--- src/rtl/decoder_scan_pkg.sv ---
// Shared types and helpers for the decoder scan sequencer.
// Pure declarations: no logic, no latency.
package decoder_scan_pkg;

  localparam int IDX_W = 3;
  localparam logic [IDX_W-1:0] IDX_MAX = 3'd7;

  typedef enum logic [1:0] {
    ST_IDLE  = 2'd0,
    ST_RUN   = 2'd1,
    ST_PAUSE = 2'd2
  } state_t;

  // Modulo-8 step in either direction; the index width makes wrap implicit.
  function automatic logic [IDX_W-1:0] next_idx(input logic [IDX_W-1:0] idx, input logic dn);
    return dn ? idx - 1'b1 : idx + 1'b1;
  endfunction

endpackage

--- src/rtl/decoder_scan_ctrl_tick.sv ---
// Prescaler: tick is combinational, high on the DIV-th consecutive run cycle.
// Count is held at zero whenever run is low; no backpressure.
module scan_tick_gen #(
  parameter int DIV   = 4,
  parameter int DIV_W = 16
) (
  input  logic clk,
  input  logic rst,
  input  logic run,
  output logic tick
);

  logic [DIV_W-1:0] count;

  assign tick = run && (count == DIV_W'(DIV - 1));

  always_ff @(posedge clk or posedge rst) begin
    if (rst) begin
      count <= '0;
    end else if (!run || tick) begin
      count <= '0;
    end else begin
      count <= count + DIV_W'(1);
    end
  end

endmodule

--- src/rtl/decoder_scan_ctrl.sv ---
// Drives 3-to-8 decoder selects with a prescaled up/down index; run/pause/step/idle control.
// All outputs registered; first advance DIV cycles after start is sampled; no backpressure.
module decoder_scan_ctrl
  import decoder_scan_pkg::*;
#(
  parameter int DIV   = 4,
  parameter int DIV_W = 16
) (
  input  logic clk,
  input  logic rst,
  input  logic start,
  input  logic stop,
  input  logic step,
  input  logic dir,
  output logic a,
  output logic b,
  output logic c,
  output logic en,
  output logic wrap
);

  state_t           state, state_nx;
  logic [IDX_W-1:0] idx, idx_nx;
  logic             en_q, en_nx;
  logic             wrap_q, wrap_nx;
  logic             tick;
  logic             adv;

  scan_tick_gen #(
    .DIV   (DIV),
    .DIV_W (DIV_W)
  ) u_tick (
    .clk  (clk),
    .rst  (rst),
    .run  (state == ST_RUN),
    .tick (tick)
  );

  always_ff @(posedge clk or posedge rst) begin
    if (rst) begin
      state  <= ST_IDLE;
      idx    <= '0;
      en_q   <= 1'b0;
      wrap_q <= 1'b0;
    end else begin
      state  <= state_nx;
      idx    <= idx_nx;
      en_q   <= en_nx;
      wrap_q <= wrap_nx;
    end
  end

  always_comb begin
    state_nx = state;
    idx_nx   = idx;
    wrap_nx  = 1'b0;
    adv      = 1'b0;

    // stop outranks start in every state
    case (state)
      ST_IDLE: begin
        if (!stop && start) state_nx = ST_RUN;
      end
      ST_RUN: begin
        adv = tick;
        if (stop) state_nx = ST_PAUSE;
      end
      ST_PAUSE: begin
        if (stop) begin
          state_nx = ST_IDLE;
          idx_nx   = '0;
        end else if (start) begin
          state_nx = ST_RUN;
        end else if (step) begin
          adv = 1'b1;
        end
      end
      default: begin
        state_nx = ST_IDLE;
        idx_nx   = '0;
      end
    endcase

    if (adv) begin
      idx_nx  = next_idx(idx, dir);
      wrap_nx = dir ? (idx == '0) : (idx == IDX_MAX);
    end

    en_nx = (state_nx == ST_RUN) || (state_nx == ST_PAUSE);
  end

  assign {a, b, c} = idx;
  assign en        = en_q;
  assign wrap      = wrap_q;

endmodule

--- config.mk ---
export PLATFORM = ihp-sg13g2
export DESIGN_NAME = decoder_scan_ctrl
export DESIGN_NICKNAME = d
export VERILOG_FILES = /design/src/rtl/decoder_scan_pkg.sv /design/src/rtl/decoder_scan_ctrl_tick.sv /design/src/rtl/decoder_scan_ctrl.sv
export SDC_FILE = /design/constraint.sdc
export NUM_CORES = 1
export LEC_CHECK = 0
export BUFFER_PORTS_ARGS = -buffer_cell sg13g2_buf_2
export CAP_MARGIN = 20
export CORE_AREA = 17 17 80 83
export DETAILED_ROUTE_END_ITERATION = 7
export DIE_AREA = 0 0 97 100
export PLACE_DENSITY = 0.75
export RECOVER_POWER = 25
export SYNTH_ARGS = -nofsm -noshare
export SYNTH_HDL_FRONTEND = slang
export SYNTH_SLANG_ARGS = --single-unit
--- constraint.sdc ---
create_clock -name clk -period 3.4 [get_ports clk]
set_clock_uncertainty 0.2 [all_clocks]
set_input_delay 0.17 -clock clk [delete_from_list [all_inputs] [get_ports clk]]
set_output_delay 0.17 -clock clk [all_outputs]
set_load 0.05 [all_outputs]
---- Word level (Yosys, flattened, before mapping) ----
Index checks and enable logic that the tools add are counted.
Widths: inputs -> output; s select.
storage, ports and cells
  memory bits (writable) .................. 0
  memories kept ........................... 0
  memory bits (read-only) ................. 0
  bits in latches ......................... 0
  register bits ........................... 23
  output and inout port bits .............. 5
  logic and storage cells ................. 42
operators by class
  reduce and logical (&&, ||, !) cells .... 10
  shifts and indexed selects .............. 0
  $mul .................................... 0
  div/mod/pow operators ................... 0
  add/sub/neg operators ................... 3
  bitwise logic cells ..................... 0
  magnitude comparators ................... 0
  equality and inequality tests ........... 8
  multiplexer cells ....................... 16
operator list
  operator               number
  $add 16x1->16 const B  1
  $eq 16x2->1 const B    1
  $mux 16                1
  $mux 3                 3
  $mux 2                 4
  $pmux 2 s3             1
  $pmux 3 s2             1
  $mux 1                 5
  $eq 2x1->1 const B     2
  $eq 2x2->1 const B     2
  $add 3x1->3 const B    1
  $eq 3x3->1 const B     1
  $logic_not 3->1        1
  $ne 3x3->1 const B     1
  $sub 3x1->3 const B    1
  $logic_and 1x1->1      2
  $logic_not 1->1        2
  $logic_not 2->1        1
  $logic_or 1x1->1       2
  $ne 2x1->1 const B     1
  $pmux 1 s2             1
  $reduce_and 2->1       1
  $reduce_or 2->1        1

---- Longest topological paths before layout ----
  depth in word-level cells ............... 6
  gate-level depth with buffers ........... 6
  depth with buffers taken out ............ 5

---- By module ----
From an unflattened synthesis, not the netlist that was laid out.
unflattened totals
  cells, all modules ...................... 122
  area total of the unflattened synthesis .. 2128.3 um^2
by module, submodules not included
  module             times used  seq. area each (um^2)  cells each  area an instance (um^2)
  scan_tick_gen      1           783.8                  84          1473.3
  decoder_scan_ctrl  1           342.9                  38          655.0

---- Worst setup path before layout ----
Ideal clock, no wire load.
  path type ............................... reg2reg
  start point ............................. reg u_tick.count[0]
  end point ............................... reg u_tick.count[15]
  slack ................................... 2175 ps
  arrival ................................. 905 ps
  library setup time ...................... 120 ps
  required time ........................... 3080 ps
  buffers on the path ..................... 0
  cell stages (with the launch flop) ...... 6
  path through ............................ dfrbpq_1 > nand4_1 > nor3_2 > nand4_1 > xor2_1 > nor2_2
on the way
  word-level cells in the longest chain between the ends .. 4
ends and longest elaborated chain
  what                                                   line                          RTL
  from (decl)                                            decoder_scan_ctrl_tick.sv:13  logic [DIV_W-1:0] count;
  from (signal assigned)                                 decoder_scan_ctrl_tick.sv:23  count <= count + DIV_W'(1);
  branches (longest 3 deep; another with $add 16x1->16)  --
  $mux 16 (*)                                            decoder_scan_ctrl_tick.sv:20  end else if (!run || tick) begin
Every way passes the cells marked *.
A chain may end at the register's enable or synchronous reset.

---- Final worst setup path ----
  start point ............................. in stop
  end point ............................... reg idx[2]
on the way
  word-level cells in the longest chain between the ends .. 4
ends and longest elaborated chain
  what                                                       line                     RTL
  from (decl)                                                decoder_scan_ctrl.sv:12  input logic stop,
  $mux 1                                                     decoder_scan_ctrl.sv:69  if (stop) begin
  $pmux 1 s2                                                 decoder_scan_ctrl.sv:60  case (state)
  $ne 3x3->1 (no source line) or $ne 2x1->1 (tied branches)  --
  $reduce_and 2->1 (no source line)                          --
  to (signal assigned)                                       decoder_scan_ctrl.sv:47  idx <= idx_nx;
  to (decl)                                                  decoder_scan_ctrl.sv:23  logic [IDX_W-1:0] idx, idx_nx;
Parallel ways exist; a longest one is shown, timed or not.

==> run metrics <==
placed inst area approximately 0.0022 mm2; final worst path period share 40.5%; library cells used by synthesis 24; 1st-iter DRT viols approximately 90; syn_nets 126; Synth area leaders dfrbpq_1 (54%), nor2_1 (7.3%), xor2_1 (6.3%); Reg2Reg Setup Slack 2.06 ns; Detail Route Antenna Nets 0; post-synthesis cell count between 100 and 150; Net count, final 150; via count between 800 and 900; Mean Syn Cell Area 17.4 um2; DRT Wirelength roughly 3000 um; cell area after synthesis between 0.002 and 0.0025 mm2; share of the synthesized area in the top cell type 54.0%; worst skew pair latency ~0.20 ns; sequential fraction of the synthesis area 54.0%; synth-to-layout area growth 10.3%; Crit Path Max Fanout 4; die height 100 um; RSZ-0062 raised after global routing no; Post-Layout Cell Count 143; Syn. warnings 1; min-delay worst type input port to register; Diodes inserted 0; initial antenna violation count 0; TritonCTS Sinks 23; Critical Path AT 1.26 ns; Crit Reg-Reg Endpoint u_tick.count[15]; # Max-Cap Violations 0; root buf cell buf_2; maximum VDD drop 1940 uV; Site Rows 16; Max clock buf depth 2; pins over their fanout limit 0; n_taps 0; Reg clk slew, reported paths 0.06 ns; layout cell share with drive strength beyond 1 10.5%; final instance area 0.00230 mm2; global-route wire length before repair between 5000 and 6000 um; Startpoint Class input port; I/O pin count 11; largest net degree at the start of global routing 9; Fmax approximately 730 MHz; die footprint 0.00970 mm2; Tmin final around 1.4 ns; final hold viol count 0; DR vias/cell 6.02; Pleak approximately 100 nW; critical path class input port to register; top_reg_cell synth dfrbpq_1; Final setup violation count 0; CP endpoint kind register; post-DP HPWL 2220 um; placed cells 133; final total power 0.000564 W; worst setup path start stop; GRT Total Usage 4.94%; Initial DRT Pass Iterations 4; Final Max Tran Viols 0; TritonCTS clock tree done; worst relative slew slack around 91%; wire length per cell 21.0 um; Synth area leader dfrbpq_1; CP required between 3 and 4 ns; R2R cell count 5; CP Capture Point idx[2]; CORE AREA 0.00377 mm2; worst-margin pin slew about 0.23 ns; Overflow after GRT 0; routability cong. 0.436; final core occ about 61%; Chip Width 97 um; Yosys reg bits 23; CTS buffer count 5; cts repair resizes 0; H-tree depth 2; DRC 0; vias in the first global route 831; power per cell area 245 mW/mm2; # port buffers 10; status finished, final reports clean; r2r startpoint u_tick.count[0]; Setup TNS 0 ns; initial core utilization 55.3%
## what timing repair did
action / 4_1_cts / 5_1_grt
hold buffers: 3 / 1
hold endpoints to repair: 3 / 2
setup buffers: 0 / 0
## flip-flops by register name, summed over array words and instances, names as in the netlist
signal / count
u_tick.count: 16
idx: 3
state: 2
en: 1
wrap: 1
## layout by cell type, fill, tap and decap left out, types with 2 or more instances in the layout
cell           synthesis  final
nand3_1                7      7
inv_1                  8      9
dfrbpq_1              23     23
a21oi_1                4      4
xnor2_1                6      6
nor4_1                 2      2
nor2_2                 2      2
or2_1                  2      2
o21ai_1                7      7
dlygate4sd3_1          0      4
xor2_1                 9      9
nor2_1                21     21
buf_1                  0     10
nand2_1                6      6
mux2_1                 3      3
nand4_1                6      6
and2_1                 4      4
buf_2                  2     10
## critical path: stages
cell	delay [ns]
dlygate4sd3_1	0.37
buf_1	0.11
nor2_1	0.10
nand4_1	0.14
o21ai_1	0.13
inv_1	0.10
mux2_1	0.14
## cell families after synthesis
group | after synthesis | share of synthesized area, %
DFF | 23 | 54.0
and+or+nand+nor | 56 | 24.2
muxes | 3 | 2.61
AOI/OAI and AO/OA | 13 | 5.91
buffers and inverters | 10 | 2.95
xor gates and xnor gates | 15 | 10.4
## routing by layer
metal | GRT usage [%] | part of all wire, % | routed length (um)
Metal5 | 0 | 0 | 0
Metal4 | 0 | 3.3 | 98
Metal3 | 6.65 | 38 | 1140
Metal2 | 14.3 | 59 | 1770
## how the worst min path moves through the flow
| stage | from | end | slack [ns] | cells after the start |
|---|---|---|---|---|
| CTS | rst | idx[0] | 0.006 | 2 |
| detailed placement | u_tick.count[0] | u_tick.count[0] | 0.10 | 1 |
| floorplan | stop | state[0] | 0.03 | 1 |
| global route | start | state[1] | 0.06 | 4 |
| global placement | u_tick.count[0] | u_tick.count[0] | 0.09 | 1 |
| finish | start | state[1] | 0.08 | 4 |
## synth_stat cells, types with 3 or more instances
cell / n
a21oi_1: 4
nand4_1: 6
and2_1: 4
xor2_1: 9
inv_1: 8
nand2_1: 6
nor2_1: 21
mux2_1: 3
xnor2_1: 6
o21ai_1: 7
nand3_1: 7
dfrbpq_1: 23
## area by class of cell
type	instances	area [um2]
repair buffers	19	183
inverters	8	43.5
flip-flops and latches	23	1130
fillers	191	1470
clock buffers	5	45.4
multi-input cells	87	900
clock inverters	1	5.44
## where the power goes
part / internal (W) / switching [W]
registers: 0.000383 / 0.0000145
clock network: 0.0000302 / 0.0000521
logic: 0.0000329 / 0.0000510
## stage by stage
| stage | worst slack, ns | hold WS (ns) |
|---|---|---|
| after detailed placement | 2.06 | 0.101 |
| after global routing | 1.93 | 0.0602 |
| after floorplan | 2.17 | 0.0333 |
| final | 2.02 | 0.0791 |
| after global placement | 2.11 | 0.0944 |
| after CTS | 2.05 | 0.00631 |
Note: power is estimated with default switching activity, not from simulation.
